[src/rtl/instr_exec_pkg.sv]
// instr_exec_pkg: shared types and the single-cycle ALU used by instr_exec_stage.
package instr_exec_pkg;

    typedef struct packed {
        logic [15:0]        opcode;
        logic signed [31:0] i0;
        logic signed [31:0] i1;
    } instruction_word_t;

    typedef enum logic [15:0] {
        OP_NOP = 16'h0000,
        OP_ADD = 16'h0001,
        OP_SUB = 16'h0002,
        OP_AND = 16'h0003,
        OP_OR  = 16'h0004,
        OP_XOR = 16'h0005,
        OP_MUL = 16'h0006
    } opcode_t;

    typedef enum logic [1:0] {
        ST_IDLE = 2'd0,
        ST_MULW = 2'd1,
        ST_HOLD = 2'd2
    } exec_state_t;

    typedef struct packed {
        logic [31:0] result;
        logic        ovf;
        logic        illegal;
    } alu_out_t;

    // Single-cycle ops; MUL is produced by the multi-cycle path in the top.
    function automatic alu_out_t alu_eval(input instruction_word_t w);
        alu_out_t    r;
        logic [31:0] sum;
        // NOTE: every local gets a value before the case so no path leaves it unassigned.
        r   = '0;
        sum = '0;
        case (w.opcode)
            OP_NOP: r.result = '0;
            OP_ADD: begin
                sum      = w.i0 + w.i1;
                r.result = sum;
                r.ovf    = (w.i0[31] == w.i1[31]) && (sum[31] != w.i0[31]);
            end
            OP_SUB: begin
                sum      = w.i0 - w.i1;
                r.result = sum;
                r.ovf    = (w.i0[31] != w.i1[31]) && (sum[31] != w.i0[31]);
            end
            OP_AND:  r.result = w.i0 & w.i1;
            OP_OR:   r.result = w.i0 | w.i1;
            OP_XOR:  r.result = w.i0 ^ w.i1;
            OP_MUL:  r.result = '0;
            default: r.illegal = 1'b1;
        endcase
        return r;
    endfunction

endpackage

[src/rtl/instr_fifo.sv]
// instr_fifo: DEPTH-entry synchronous FIFO; a push while full is dropped even if a pop occurs.
module instr_fifo #(
    parameter int DEPTH = 4,
    parameter int WIDTH = 80
) (
    input  logic                       clock,
    input  logic                       reset,
    input  logic                       push,
    input  logic [WIDTH-1:0]           wr_data,
    input  logic                       pop,
    output logic [WIDTH-1:0]           rd_data,
    output logic                       full,
    output logic                       empty,
    output logic [$clog2(DEPTH):0]     count
);
    localparam int AW = $clog2(DEPTH);

    logic [WIDTH-1:0] mem [DEPTH];
    logic [AW-1:0]    wr_ptr;
    logic [AW-1:0]    rd_ptr;
    logic             do_push;
    logic             do_pop;

    assign full    = (count == (AW+1)'(DEPTH));
    assign empty   = (count == '0);
    assign do_push = push && !full;
    assign do_pop  = pop && !empty;
    assign rd_data = mem[rd_ptr];

    // Storage array: written on push only.
    // NOTE: the data array is deliberately not reset; the pointers and count define validity.
    always_ff @(posedge clock) begin
        if (do_push) mem[wr_ptr] <= wr_data;
    end

    // Pointers wrap naturally at DEPTH (power of two); count tracks occupancy.
    always_ff @(posedge clock or posedge reset) begin
        if (reset) begin
            wr_ptr <= '0;
            rd_ptr <= '0;
            count  <= '0;
        end else begin
            if (do_push) wr_ptr <= wr_ptr + AW'(1);
            if (do_pop)  rd_ptr <= rd_ptr + AW'(1);
            case ({do_push, do_pop})
                2'b10:   count <= count + 1'b1;
                2'b01:   count <= count - 1'b1;
                default: count <= count;
            endcase
        end
    end

endmodule

[src/rtl/instr_exec_stage.sv]
// instr_exec_stage: buffers instruction words in a FIFO, executes them and holds a registered result.
// Optional macro EXEC_STATS_EN adds handshake counters exec_count and illegal_count.
module instr_exec_stage
    import instr_exec_pkg::*;
#(
    parameter int DEPTH      = 4,
    parameter int MUL_CYCLES = 3
) (
    input  logic                       clock,
    input  logic                       reset,
    input  logic                       in_valid,
    output logic                       in_ready,
    input  instruction_word_t          in_word,
    output logic                       out_valid,
    input  logic                       out_ready,
    output logic [31:0]                out_result,
    output logic [15:0]                out_opcode,
    output logic                       out_ovf,
    output logic                       out_illegal,
    output logic [$clog2(DEPTH):0]     fifo_count
`ifdef EXEC_STATS_EN
    ,
    output logic [15:0]                exec_count,
    output logic [15:0]                illegal_count
`endif
);
    localparam int CW = $clog2(MUL_CYCLES + 1);

    instruction_word_t  head;
    logic               fifo_full;
    logic               fifo_empty;
    logic               pop;
    alu_out_t           alu;
    exec_state_t        state;
    logic [CW-1:0]      mul_cnt;
    logic signed [31:0] mul_a;
    logic signed [31:0] mul_b;
    logic signed [63:0] product;
    logic               mul_ovf;

    assign in_ready = !fifo_full;

    instr_fifo #(
        .DEPTH (DEPTH),
        .WIDTH ($bits(instruction_word_t))
    ) u_fifo (
        .clock   (clock),
        .reset   (reset),
        .push    (in_valid),
        .wr_data (in_word),
        .pop     (pop),
        .rd_data (head),
        .full    (fifo_full),
        .empty   (fifo_empty),
        .count   (fifo_count)
    );

    // A word is issued from IDLE, or from HOLD in the same edge the held result is taken.
    assign pop = !fifo_empty && ((state == ST_IDLE) || ((state == ST_HOLD) && out_ready));
    assign alu = alu_eval(head);

    // Multiplier works on operands captured at issue, so in_word changes cannot disturb it.
    assign product = mul_a * mul_b;
    assign mul_ovf = (product != {{32{product[31]}}, product[31:0]});

    // Issue / multiply-wait / hold state machine with registered outputs.
    always_ff @(posedge clock or posedge reset) begin
        if (reset) begin
            state       <= ST_IDLE;
            out_valid   <= 1'b0;
            out_result  <= '0;
            out_opcode  <= '0;
            out_ovf     <= 1'b0;
            out_illegal <= 1'b0;
            mul_cnt     <= '0;
            mul_a       <= '0;
            mul_b       <= '0;
        end else begin
            case (state)
                ST_IDLE, ST_HOLD: begin
                    if (pop) begin
                        if (head.opcode == OP_MUL) begin
                            mul_a     <= head.i0;
                            mul_b     <= head.i1;
                            mul_cnt   <= CW'(MUL_CYCLES);
                            out_valid <= 1'b0;
                            state     <= ST_MULW;
                        end else begin
                            out_result  <= alu.result;
                            out_opcode  <= head.opcode;
                            out_ovf     <= alu.ovf;
                            out_illegal <= alu.illegal;
                            out_valid   <= 1'b1;
                            state       <= ST_HOLD;
                        end
                    end else if ((state == ST_HOLD) && out_ready) begin
                        out_valid <= 1'b0;
                        state     <= ST_IDLE;
                    end
                end
                ST_MULW: begin
                    mul_cnt <= mul_cnt - 1'b1;
                    if (mul_cnt == CW'(1)) begin
                        out_result  <= product[31:0];
                        out_opcode  <= OP_MUL;
                        out_ovf     <= mul_ovf;
                        out_illegal <= 1'b0;
                        out_valid   <= 1'b1;
                        state       <= ST_HOLD;
                    end
                end
                default: begin
                    out_valid <= 1'b0;
                    state     <= ST_IDLE;
                end
            endcase
        end
    end

`ifdef EXEC_STATS_EN
    // Count completed output handshakes and the illegal ones among them.
    always_ff @(posedge clock or posedge reset) begin
        if (reset) begin
            exec_count    <= '0;
            illegal_count <= '0;
        end else if (out_valid && out_ready) begin
            exec_count <= exec_count + 16'd1;
            if (out_illegal) illegal_count <= illegal_count + 16'd1;
        end
    end
`endif

endmodule
[config.mk]
export PLATFORM = asap7
export DESIGN_NAME = instr_exec_stage
export DESIGN_NICKNAME = d
export VERILOG_FILES = /design/src/rtl/instr_exec_pkg.sv /design/src/rtl/instr_fifo.sv /design/src/rtl/instr_exec_stage.sv
export SDC_FILE = /design/constraint.sdc
export NUM_CORES = 2
export LEC_CHECK = 0
export ABC_AREA = 1
export BUFFER_PORTS_ARGS = -buffer_cell BUFx4_ASAP7_75t_R
export CORE_MARGIN = 1
export CORE_UTILIZATION = 58
export CORNER = TC
export CTS_BUF_LIST = BUFx16f_ASAP7_75t_R
export CTS_CLUSTER_SIZE = 12
export DETAILED_ROUTE_END_ITERATION = 8
export PLACE_DENSITY = 0.84
export SLEW_MARGIN = 20
export SYNTH_ARGS = -nofsm -noshare
export SYNTH_HDL_FRONTEND = slang
export SYNTH_SLANG_ARGS = --single-unit
[constraint.sdc]
# times in ps, capacitances in fF
create_clock -name clock -period 1080 [get_ports clock]
set_input_delay 162 -clock clock [delete_from_list [all_inputs] [get_ports clock]]
set_output_delay 162 -clock clock [all_outputs]
set_load 10 [all_outputs]
[asap7_excerpts/config.mk]
# From asap7/config.mk (excerpt)
# A value set with ?= is a default, which the design's own settings replace.
export DONT_USE_CELLS          = *x1p*_ASAP7* *xp*_ASAP7*
export DONT_USE_CELLS          += SDF* ICG*
export MIN_ROUTING_LAYER       ?= M2
export MIN_CLK_ROUTING_LAYER   ?= M4
export MAX_ROUTING_LAYER       ?= M7
[asap7_excerpts/tech.lef]
# From asap7/lef/asap7_tech_1x_201209.lef (excerpt)
LAYER M1
  TYPE ROUTING ;
  DIRECTION VERTICAL ;
  PITCH 0.036 ;
  WIDTH 0.018 ;
END M1
LAYER M2
  TYPE ROUTING ;
  DIRECTION HORIZONTAL ;
  WIDTH 0.018 ;
  PITCH 0.045 0.036 ;
END M2
LAYER M3
  TYPE ROUTING ;
  DIRECTION VERTICAL ;
  PITCH 0.036 ;
  WIDTH 0.018 ;
END M3
LAYER M4
  TYPE ROUTING ;
  DIRECTION HORIZONTAL ;
  PITCH 0.048 ;
  WIDTH 0.024 ;
END M4
LAYER M5
  TYPE ROUTING ;
  DIRECTION VERTICAL ;
  PITCH 0.048 ;
  WIDTH 0.024 ;
END M5
LAYER M6
  TYPE ROUTING ;
  DIRECTION HORIZONTAL ;
  PITCH 0.064 ;
  WIDTH 0.032 ;
END M6
LAYER M7
  TYPE ROUTING ;
  DIRECTION VERTICAL ;
  PITCH 0.064 ;
  WIDTH 0.032 ;
  TYPE ROUTING ;
  DIRECTION VERTICAL ;
END M7
# From asap7/lef/asap7sc7p5t_28_R_1x_220121a.lef (excerpt)
SITE asap7sc7p5t
  CLASS CORE ;
  SIZE 0.054 BY 0.270 ;
END asap7sc7p5t
[asap7_excerpts/setRC.tcl]
# From asap7/setRC.tcl (excerpt)
# Resistance in kohm and capacitance in fF, per um of wire. Final timing uses extracted values instead.
set_layer_rc -layer M2 -resistance 4.62311E-02 -capacitance 1.84542E-01
set_layer_rc -layer M3 -resistance 3.63251E-02 -capacitance 1.53955E-01
set_layer_rc -layer M4 -resistance 2.03083E-02 -capacitance 1.89434E-01
set_layer_rc -layer M5 -resistance 1.93005E-02 -capacitance 1.71593E-01
set_layer_rc -layer M6 -resistance 1.18619E-02 -capacitance 1.76146E-01
set_layer_rc -layer M7 -resistance 1.25311E-02 -capacitance 1.47030E-01
set_wire_rc -signal -resistance 3.23151E-02 -capacitance 1.73323E-01
set_wire_rc -clock -resistance 5.13971E-02 -capacitance 1.44549E-01
[asap7_excerpts/cells.lib]
/* Excerpt of the cell library that the flow read, with its values unchanged. It holds, for a
   selection of cell families, the type with the most total area after synthesis. Some cells of the
   worst setup path after layout are included. Some of that path's arcs have their delay table, with
   only the index points near the path's slews and loads. Where several tables fit an arc's edges,
   the slowest sets its delay; tables that set no delay on this path are left out. All files have
   the units and conditions of the first. Other cells, attributes and tables are omitted. */
/* asap7/lib/NLDM/asap7sc7p5t_AO_RVT_TT_nldm_211120.lib.gz */
library (asap7sc7p5t_AO_RVT_TT_nldm_211120) {
  delay_model : table_lookup;
  capacitive_load_unit (1,ff);
  leakage_power_unit : "1pW";
  time_unit : "1ps";
  voltage_unit : "1V";
  nom_temperature : 25;
  nom_voltage : 0.7;
  operating_conditions (PVT_0P7V_25C) {
    process : 1;
    temperature : 25;
    voltage : 0.7;
  }
  lu_table_template (delay_template_7x7_x1) {
    variable_1 : input_net_transition;
    variable_2 : total_output_net_capacitance;
  }
  cell (AO21x1_ASAP7_75t_R) {
    area : 0.08748;
    leakage_power () {
      value : 121.333;
    }
    pin (Y) {
      direction : output;
      function : "(A1 * A2) + (B)";
    }
    pin (A1) {
      direction : input;
      capacitance : 0.556025;
    }
    pin (A2) {
      direction : input;
      capacitance : 0.57002;
    }
    pin (B) {
      direction : input;
      capacitance : 0.570737;
    }
  }
  cell (AOI21x1_ASAP7_75t_R) {
    area : 0.11664;
    pin (Y) {
      direction : output;
      function : "(!A1 * !B) + (!A2 * !B)";
      timing () {
        related_pin : "B";
        timing_sense : negative_unate;
        timing_type : combinational;
        when : "(A1 * !A2)";
        cell_rise (delay_template_7x7_x1) {
          index_1 ("10, 20");
          index_2 ("1.44, 2.88");
          values ( \
            "14.7002, 20.4118", \
            "17.9231, 23.5692" \
          );
        }
      }
    }
    pin (A1) {
      direction : input;
      capacitance : 1.11252;
    }
    pin (A2) {
      direction : input;
      capacitance : 0.963289;
    }
    pin (B) {
      direction : input;
      capacitance : 1.13437;
    }
  }
}
/* asap7/lib/NLDM/asap7sc7p5t_INVBUF_RVT_TT_nldm_220122.lib.gz */
library (asap7sc7p5t_INVBUF_RVT_TT_nldm_211120) {
  lu_table_template (delay_template_7x7_x1) {
    variable_1 : input_net_transition;
    variable_2 : total_output_net_capacitance;
  }
  cell (BUFx10_ASAP7_75t_R) {
    area : 0.20412;
    pin (Y) {
      direction : output;
      function : "A";
      timing () {
        related_pin : "A";
        timing_sense : positive_unate;
        timing_type : combinational;
        cell_fall (delay_template_7x7_x1) {
          index_1 ("20, 40, 80");
          index_2 ("11.52, 23.04");
          values ( \
            "30.1376, 35.0221", \
            "37.1681, 42.0433", \
            "48.0645, 53.2207" \
          );
        }
      }
    }
    pin (A) {
      direction : input;
      capacitance : 1.20694;
    }
  }
  cell (INVx1_ASAP7_75t_R) {
    area : 0.04374;
    leakage_power () {
      value : 51.1588;
    }
    pin (Y) {
      direction : output;
      function : "!A";
    }
    pin (A) {
      direction : input;
      capacitance : 0.619928;
    }
  }
}
/* asap7/lib/NLDM/asap7sc7p5t_OA_RVT_TT_nldm_211120.lib.gz */
library (asap7sc7p5t_OA_RVT_TT_nldm_211120) {
  lu_table_template (delay_template_7x7_x1) {
    variable_1 : input_net_transition;
    variable_2 : total_output_net_capacitance;
  }
  cell (OAI21x1_ASAP7_75t_R) {
    area : 0.11664;
    pin (Y) {
      direction : output;
      function : "(!A1 * !A2) + (!B)";
      timing () {
        related_pin : "A2";
        timing_sense : negative_unate;
        timing_type : combinational;
        cell_fall (delay_template_7x7_x1) {
          index_1 ("10, 20, 40");
          index_2 ("0.72, 1.44, 2.88, 5.76");
          values ( \
            "9.15038, 11.2579, 15.4091, 23.6117", \
            "11.1191, 13.4981, 17.8524, 26.0543", \
            "14.0621, 16.9359, 21.9755, 30.9006" \
          );
        }
      }
    }
    pin (A1) {
      direction : input;
      capacitance : 1.1124;
    }
    pin (A2) {
      direction : input;
      capacitance : 0.952497;
    }
    pin (B) {
      direction : input;
      capacitance : 1.25069;
    }
  }
}
/* asap7/lib/NLDM/asap7sc7p5t_SEQ_RVT_TT_nldm_220123.lib */
library (asap7sc7p5t_SEQ_RVT_TT_nldm_220123) {
  lu_table_template (delay_template_7x7) {
    variable_1 : input_net_transition;
    variable_2 : total_output_net_capacitance;
  }
  cell (DFFASRHQNx1_ASAP7_75t_R) {
    area : 0.37908;
    pin (QN) {
      direction : output;
      function : "IQN";
      timing () {
        related_pin : "CLK";
        timing_sense : non_unate;
        timing_type : rising_edge;
        cell_fall (delay_template_7x7) {
          index_1 ("5, 10, 20, 40");
          index_2 ("1.44, 2.88, 5.76");
          values ( \
            "58.133, 67.2161, 80.6453", \
            "59.8579, 68.9454, 82.3745", \
            "63.2169, 72.3062, 85.7377", \
            "68.8819, 77.9739, 91.4094" \
          );
        }
      }
    }
    pin (CLK) {
      direction : input;
      capacitance : 0.462899;
    }
    pin (D) {
      direction : input;
      capacitance : 0.561679;
    }
    pin (RESETN) {
      direction : input;
      capacitance : 0.73979;
    }
    pin (SETN) {
      direction : input;
      capacitance : 1.07945;
    }
    ff (IQN,IQNN) {
      clear : "!SETN";
      clocked_on : "CLK";
      next_state : "!D";
      preset : "!RESETN";
    }
  }
  cell (DFFHQNx1_ASAP7_75t_R) {
    area : 0.2916;
    leakage_power () {
      value : 229.737;
    }
    pin (QN) {
      direction : output;
      function : "IQN";
    }
    pin (CLK) {
      direction : input;
      capacitance : 0.474736;
    }
    pin (D) {
      direction : input;
      capacitance : 0.558822;
    }
    ff (IQN,IQNN) {
      clocked_on : "CLK";
      next_state : "!D";
    }
  }
}
/* asap7/lib/NLDM/asap7sc7p5t_SIMPLE_RVT_TT_nldm_211120.lib.gz */
library (asap7sc7p5t_SIMPLE_RVT_TT_nldm_211120) {
  cell (FAx1_ASAP7_75t_R) {
    area : 0.20412;
    leakage_power () {
      value : 212.189;
    }
    pin (CON) {
      direction : output;
      function : "(!A * !B) + (!A * !CI) + (!B * !CI)";
    }
    pin (SN) {
      direction : output;
      function : "(A * B * !CI) + (A * !B * CI) + (!A * B * CI) + (!A * !B * !CI)";
    }
    pin (A) {
      direction : input;
      capacitance : 1.82696;
    }
    pin (B) {
      direction : input;
      capacitance : 1.99671;
    }
    pin (CI) {
      direction : input;
      capacitance : 1.49446;
    }
  }
  cell (NOR2x1_ASAP7_75t_R) {
    area : 0.08748;
    leakage_power () {
      value : 82.0628;
    }
    pin (Y) {
      direction : output;
      function : "(!A * !B)";
    }
    pin (A) {
      direction : input;
      capacitance : 1.00136;
    }
    pin (B) {
      direction : input;
      capacitance : 1.01718;
    }
  }
}
# Word level (Yosys, flattened, before mapping)
# Memories as Yosys holds them, arrays and structs flattened.
# Cells that the tools add are included.
# W data, S select, Z words.
# word_totals
regBits,126
mem_bits_rw,320
out_inout_bits,55
wordCells,101
memories,1
# memory_table
name,words,word_bits,rd,rd_clocked_by_memory_dff,write_ports,line_no,text
u_fifo.mem,4,80,1,0,1,instr_fifo.sv:18,logic [WIDTH-1:0] mem [DEPTH];
# classes
addsub,7
n_mul,1
n_eq_ne,22
muxes,35
bitwise_logic,3
reduce_logical,20
# ops
operator,n
$pmux W32 S5,1
$mux W32,3
$mul A32 B32 Y64,1
$pmux W32 S2,1
$eq A16 B3 Y1 const B,3
$mux W16,3
$add A32 B32 Y32,1
$and A32 B32 Y32,1
$eq A16 B2 Y1 const B,2
$ne A32 B32 Y1,1
$or A32 B32 Y32,1
$pmux W16 S2,1
$sub A32 B32 Y32,1
$xor A32 B32 Y32,1
$eq A16 B1 Y1 const B,1
$logic_not A16 Y1,1
$mux W1,13
$mux W2,6
$pmux W1 S2,4
$pmux W2 S2,2
$reduce_or A7 Y1,1
$eq A2 B1 Y1 const B,3
$logic_and A1 B1 Y1,6
$ne A2 B2 Y1 const B,3
other kinds (20),27

# Longest topological paths before layout
# An unclocked memory read counts as a cell.
# depth
word_depth,8
mapped_depth,41

# Hierarchy
# From an unflattened synthesis, not the netlist that was laid out.
# unflattened
cells_unflattened,8119
area_unflattened_um2,877.337
# modules_own_cells
mod,n_inst,cells_each,area_each_um2,seq_area_each_um2
instr_exec_stage,1,6588,677.241,44.731
instr_fifo,1,1531,200.096,95.966

# Worst setup path after synthesis
# OpenSTA, ideal clock, no wires.
# synth_path
path_type,reg2reg
start,register mul_a[31]
end,register out_ovf
t_arrival_ps,1182.3
path_slack_ps,-125.1
stages_incl_launch_ff,35
path_cell_list,DFFASRHQNx1 -> BUFx3 -> BUFx2 -> BUFx2 -> NOR2x1 -> AND2x2 -> OR3x1 -> FAx1 -> INVx1 -> FAx1 -> FAx1 -> INVx1 -> FAx1 -> INVx1 -> FAx1 -> INVx1 -> FAx1 -> INVx1 -> FAx1 -> XOR2x2 -> AND2x2 -> AND2x2 -> AO21x1 -> NOR2x1 -> INVx1 -> OAI21x1 -> XOR2x2 -> OAI21x1 -> NAND2x1 -> NOR2x1 -> NAND2x1 -> NOR2x1 -> NAND2x1 -> OAI21x1 -> NAND2x2
# synth_via
elab_chain_cells,4
# synth_lines
item,line_no,text
from (decl),instr_exec_stage.sv:36,logic signed [31:0] mul_a;
from (signal assigned),instr_exec_stage.sv:83,mul_a <= head.i0;
$mul A32 B32 Y64,instr_exec_stage.sv:63,assign product = mul_a * mul_b;
$ne A32 B32 Y1,instr_exec_stage.sv:64,"assign mul_ovf = (product != {{32{product[31]}}, product[31:0]});"
$mux W1,instr_exec_stage.sv:103,if (mul_cnt == CW'(1)) begin
$pmux W1 S2,instr_exec_stage.sv:79,case (state)
to (signal assigned),instr_exec_stage.sv:91,out_ovf <= alu.ovf;
to (signal assigned),instr_exec_stage.sv:106,out_ovf <= mul_ovf;
to (decl),instr_exec_stage.sv:18,"output logic out_ovf,"
# No other way between the ends. The select of a mux whose other input is x is not followed.
# A chain may end at the register's enable or synchronous reset.

# Final worst setup path
# layout_path
start,register mul_a[15]
end,register out_ovf
# Same word-level chain as after synthesis.

# Use of the excerpt's cells after synthesis
# synth_cells_by_type
lib_cell,n,area_um2
FAx1,1028,209.835
NOR2x1,1634,142.942
INVx1,2165,94.697
DFFHQNx1,320,93.312
AO21x1,815,71.296
DFFASRHQNx1,125,47.385
OAI21x1,145,16.913
AOI21x1,142,16.563
other types (30),1758,184.962
total,8132,877.906

# Slew, load and delay along the final worst setup path
# Loads are pin plus wire capacitance. Wire resistance can move a delay away from a plain table lookup.
# layout_launch
path_type,reg2reg
launch_clock_arrival_ps,79.3
# layout_path_arcs
lib_cell,arc,edges,wire_delay_in_ps,in_slew_ps,fanout,load_cap_fF,arc_delay_ps
DFFASRHQNx1,CLK -> QN,rise -> fall,0.0,12.0,1,1.49,60.8
BUFx10,A -> Y,fall -> fall,0.2,28.0,17,22.79,32.3
BUFx6f,A -> Y,fall -> fall,15.0,52.9,6,8.10,32.9
NOR2x1,A -> Y,fall -> rise,3.0,19.2,1,2.49,20.5
FAx1,A -> SN,rise -> fall,0.3,28.9,1,1.39,57.0
INVx1,A -> Y,fall -> rise,0.2,46.1,1,1.89,24.3
FAx1,A -> SN,rise -> fall,0.0,28.6,1,0.83,46.3
INVx1,A -> Y,fall -> rise,0.1,29.8,1,1.88,19.9
FAx1,A -> SN,rise -> fall,0.1,24.2,1,0.85,45.6
INVx1,A -> Y,fall -> rise,0.1,30.3,1,1.89,20.1
FAx1,A -> SN,rise -> fall,0.1,24.4,1,1.16,51.4
INVx1,A -> Y,fall -> rise,0.2,39.3,1,2.76,27.1
(+11 left out),n/a,n/a,n/a,n/a,n/a,n/a,n/a
INVx1,A -> Y,rise -> fall,0.2,12.9,2,1.99,12.8
AOI21x1,B -> Y,fall -> rise,0.2,16.9,2,1.86,18.5
OAI21x1,A2 -> Y,rise -> fall,0.2,24.2,3,4.00,21.7
XOR2x2,B -> Y,fall -> rise,0.6,31.9,1,1.02,40.1
OAI21x1,A2 -> Y,rise -> fall,0.0,11.2,1,1.31,11.1
NAND2x1,A -> Y,fall -> rise,0.1,13.8,1,1.18,15.4
NOR2x1,B -> Y,rise -> fall,0.1,17.8,1,1.48,14.2
NAND2x1,B -> Y,fall -> rise,0.2,18.2,1,1.05,14.3
NOR2x1,B -> Y,rise -> fall,0.1,16.5,1,1.30,13.1
NAND2x1,B -> Y,fall -> rise,0.2,16.1,1,1.22,14.4
OAI21x1,A1 -> Y,rise -> fall,0.1,18.2,1,2.09,14.6
NAND2x2,B -> Y,fall -> rise,0.1,32.0,1,0.75,14.2
# layout_path_end
t_arrival_ps,1147.5
required_ps,1140.6
path_slack_ps,-6.9

==> run summary <==
The worst-skew pair later-pin latency was 84 ps; the worst relative slew slack was 0.208. The logs give 126 for the pin count of the biggest net entering global routing and 0 for the number of max-cap violations. The initial core utilization came out at 0.586.

The tools report the worst endpoint data arrival time as 1148 ps. The area growth from synthesis to final layout came out at 8.56%. The final reports fail on negative setup slack. The fraction of layout cells with a size suffix above 1 was 0.195; the post-CTS clock slew at the launch and capture registers of the worst setup and hold paths was 16 ps. The tightest min-delay check is of the flop to flop type.

Adder and majority gate portion of the synthesized area: 0.242. Setup repair after global routing could not meet its margin everywhere. STA puts the critical path data required time at 1141 ps. The share of the synthesized area in compound gates (AO/OA/AOI/OAI) was 0.155; the M2 wire length was 5560 um. The area enclosed by the die boundary is 1670 um2, and the post-route worst setup slack is -6.91 ps.

DRC violation total after the first TritonRoute iteration: 1,644. The first detailed-routing pass ran for 5 iterations. The run gives 445 as the number of sinks driven by the clock tree. The overall track demand over capacity in global routing was 0.150; the number of distinct library cells after synthesis was 38. Number of buffers added by the clock tree synthesis step: 43. The total of buffers placed on input and output ports was 138. The run gives 1 as the total of endpoints with negative setup slack in the final report.

The H-tree generated during clock tree synthesis spans 2 levels. Synthesis produced a netlist whose cell count is 8,132. The netlist area before placement is 878 um2. The critical path is of the flop to flop type.

On the worst path, the slowest cell contributes a delay of 65 ps. Number of instances in the placed design: 8,738. Each instance of the synthesized netlist takes up on average 0.108 um2.

The routed wire length on M3 is 10,700 um. The flow ran to the end, but the final reports show violations. Xor and xnor area share after synthesis: 0.0634.

The number of max-slew violations in the final report came out at 0. The run gives 3670 um as the routed length on M4. The slew at the pin closest to its max-slew limit is 253 ps. The maximum clock path buffer count is 3. The tree is rooted in a BUFx16f_ASAP7_75t_R.

The share of the cycle needed by the critical path after routing came out at 1.01. The final layout contains routed wiring with a total length of 20,800 um. The tools report the number of fill cells in the layout as 6,758. The core region is 1500 um2.

The worst setup path is captured at a flop. The area share of and/or/nand/nor cells after synthesis works out to 0.236. Master of the slowest instance on the critical path: FAx1_ASAP7_75t_R. The number of antenna diodes in the final layout is 0.

Most frequent standard cell in the layout excluding fill and tap cells: INVx1_ASAP7_75t_R. The post-detailed-route wirelength per cell works out to 2.33 um. The post-DP HPWL came out at 17,200 um. The tools report the count of yosys warnings during synthesis as 1. Along the worst path, the maximum fanout reaches 17. The tools report the hold buffer count at CTS as 0. The chip height was 40.9 um; the global placement routability congestion was 0.663.

For this run, design rule violations remaining after detail routing come to 0. The average via count per standard cell was 7.21; the total number of vias was 64,500. The post-route clock skew was 11.9 ps; the number of nets with antenna violations after routing was 0. The tools report the global-route wire length before repair as 32,400 um. By area, the combinational part of the netlist is dominated by adder cells.

The floorplan has 143 rows. The die width works out to 40.9 um. TritonCTS built the clock tree.

The logs give -38.2 ps for the post-placement worst setup slack and 9,671 for the number of nets in the layout. STA classifies the critical path startpoint as a flop. Global routing finished with a remaining overflow of 0. The tools report the number of top-level pins as 139. For this run, the number of standard cells in the final layout without fillers is 8,938. The via count of the first global-routing pass was 62,100; the maximum operating frequency was 920 MHz. For the final standard cell utilization of the core, the log shows 0.636. Share of synthesized area occupied by flip-flops and latches: 0.160.

The library cells used most frequently in the layout, excluding fill and tap cells, are INVx1_ASAP7_75t_R, NOR2x1_ASAP7_75t_R, FAx1_ASAP7_75t_R. The synthesis-stage register bit count is 445, and the time the worst path needs with I/O delays and setup is 1087 ps. For the number of hold-slack violations in the final timing report, the log shows 0.
-- state kept, by name, indices dropped and copies added (netlist names), 3 cells and up --
name	cells
out_opcode	16
u_fifo.mem	320
mul_b	32
u_fifo.count	3
mul_a	32
out_result	32
-- synth_stat cells (all sizes together) --
library cell	count	area share
AOI21	142	0.019
INV	2168	0.11
NOR3	5	0.00091
OA21	100	0.012
MAJ	20	0.0030
OR5	5	0.00066
AO22	18	0.0027
XOR2	311	0.057
OR4	9	0.0010
BUF	411	0.035
AO221	25	0.0042
NAND3	21	0.0038
OA22	7	0.0012
DFFHQN	320	0.11
AND3	52	0.0052
AO21	815	0.081
OAI22	12	0.0020
AOI22	12	0.0020
OAI21	145	0.019
NOR2	1638	0.16
AND4	1	0.00012
DFFASRHQN	125	0.054
NAND2	185	0.019
AOI211	1	0.00020
FA	1028	0.24
TIEHI	1	0.000050
AO32	25	0.0033
XNOR2	36	0.0066
OR3	44	0.0044
AND2	314	0.031
OR2	71	0.0071
OA211	65	0.0086
-- stage by stage --
stage / area (um2) / hold WS, ps / TNS [ps]
finish: 953 / 59.2 / -6.91
global placement: 922 / 58.5 / -15.7
detailed placement: 922 / 58.4 / -38.2
global route: 953 / 61.4 / -48.8
CTS: 939 / 59.2 / 0
floorplan: 884 / 55.8 / -60.0
-- logic make-up after synthesis --
kind of cell / after synthesis
other cells: 1
buf+inv: 2579
simple gates: 2345
xor+xnor: 347
flops: 445
fa+ha+maj: 1048
compound gates: 1367
-- critical path: cells and delay by family (launching register included) --
family	cells	cell delay [ps]
DFF	1	61
and+or+nand+nor	10	180
adders and majority gates	8	410
AOI/OAI and AO/OA	4	66
xor gates and xnor gates	2	92
buffers and inverters	10	236
-- layout make-up --
cell class	count	area (um2)	share of cell area
Multi-Input combinational cell	5107	613	0.643
Tie cell	125	5.47	0.00574
Tap cell	358	10.4	0.0110
Sequential cell	445	141	0.148
Clock buffer	43	13.8	0.0145
Timing Repair Buffer	669	72.7	0.0763
Clock inverter	23	2.20	0.00231
Inverter	2168	95.2	0.0999
-- layer usage --
metal  GRT usage  part of all wire  vias to the layer above
M5        0.0365             0.038                       30
M6      0.000592            0.0017                       10
M2         0.326              0.27                    35800
M1             -                 -                    22300
M3         0.318              0.52                     5795
M4        0.0517              0.18                      525
M7      0.000994            0.0014                        -
-- path summary, 6_finish.rpt --
| kind | slack (ps) | from | cells past startpoint | to |
|---|---|---|---|---|
| max | -7 | mul_a[15]$_DFFE_PP0P_ | 34 | out_ovf$_DFFE_PP0P_ |
| min | 59 | out_result[15]$_DFFE_PP0P_ | 1 | out_result[15]$_DFFE_PP0P_ |
| max reg2reg | -7 | mul_a[15]$_DFFE_PP0P_ | 34 | out_ovf$_DFFE_PP0P_ |
| min reg2reg | 59 | out_result[15]$_DFFE_PP0P_ | 1 | out_result[15]$_DFFE_PP0P_ |
| max in group asynchronous | 786 | reset | 3 | mul_a[31]$_DFFE_PP0P_ |
| min in group asynchronous | 107 | reset | 2 | u_fifo.rd_ptr[0]$_DFFE_PP0P_ |
-- repair_timing --
action	in CTS	in global routing
pin swaps	21	202
setup endpoints to repair	1	2
setup buffers	16	114
cloned	0	1
resized for setup	0	56
Power is not shown: default switching activity piles up to over one toggle a cycle in this logic, so the estimate is an artifact.
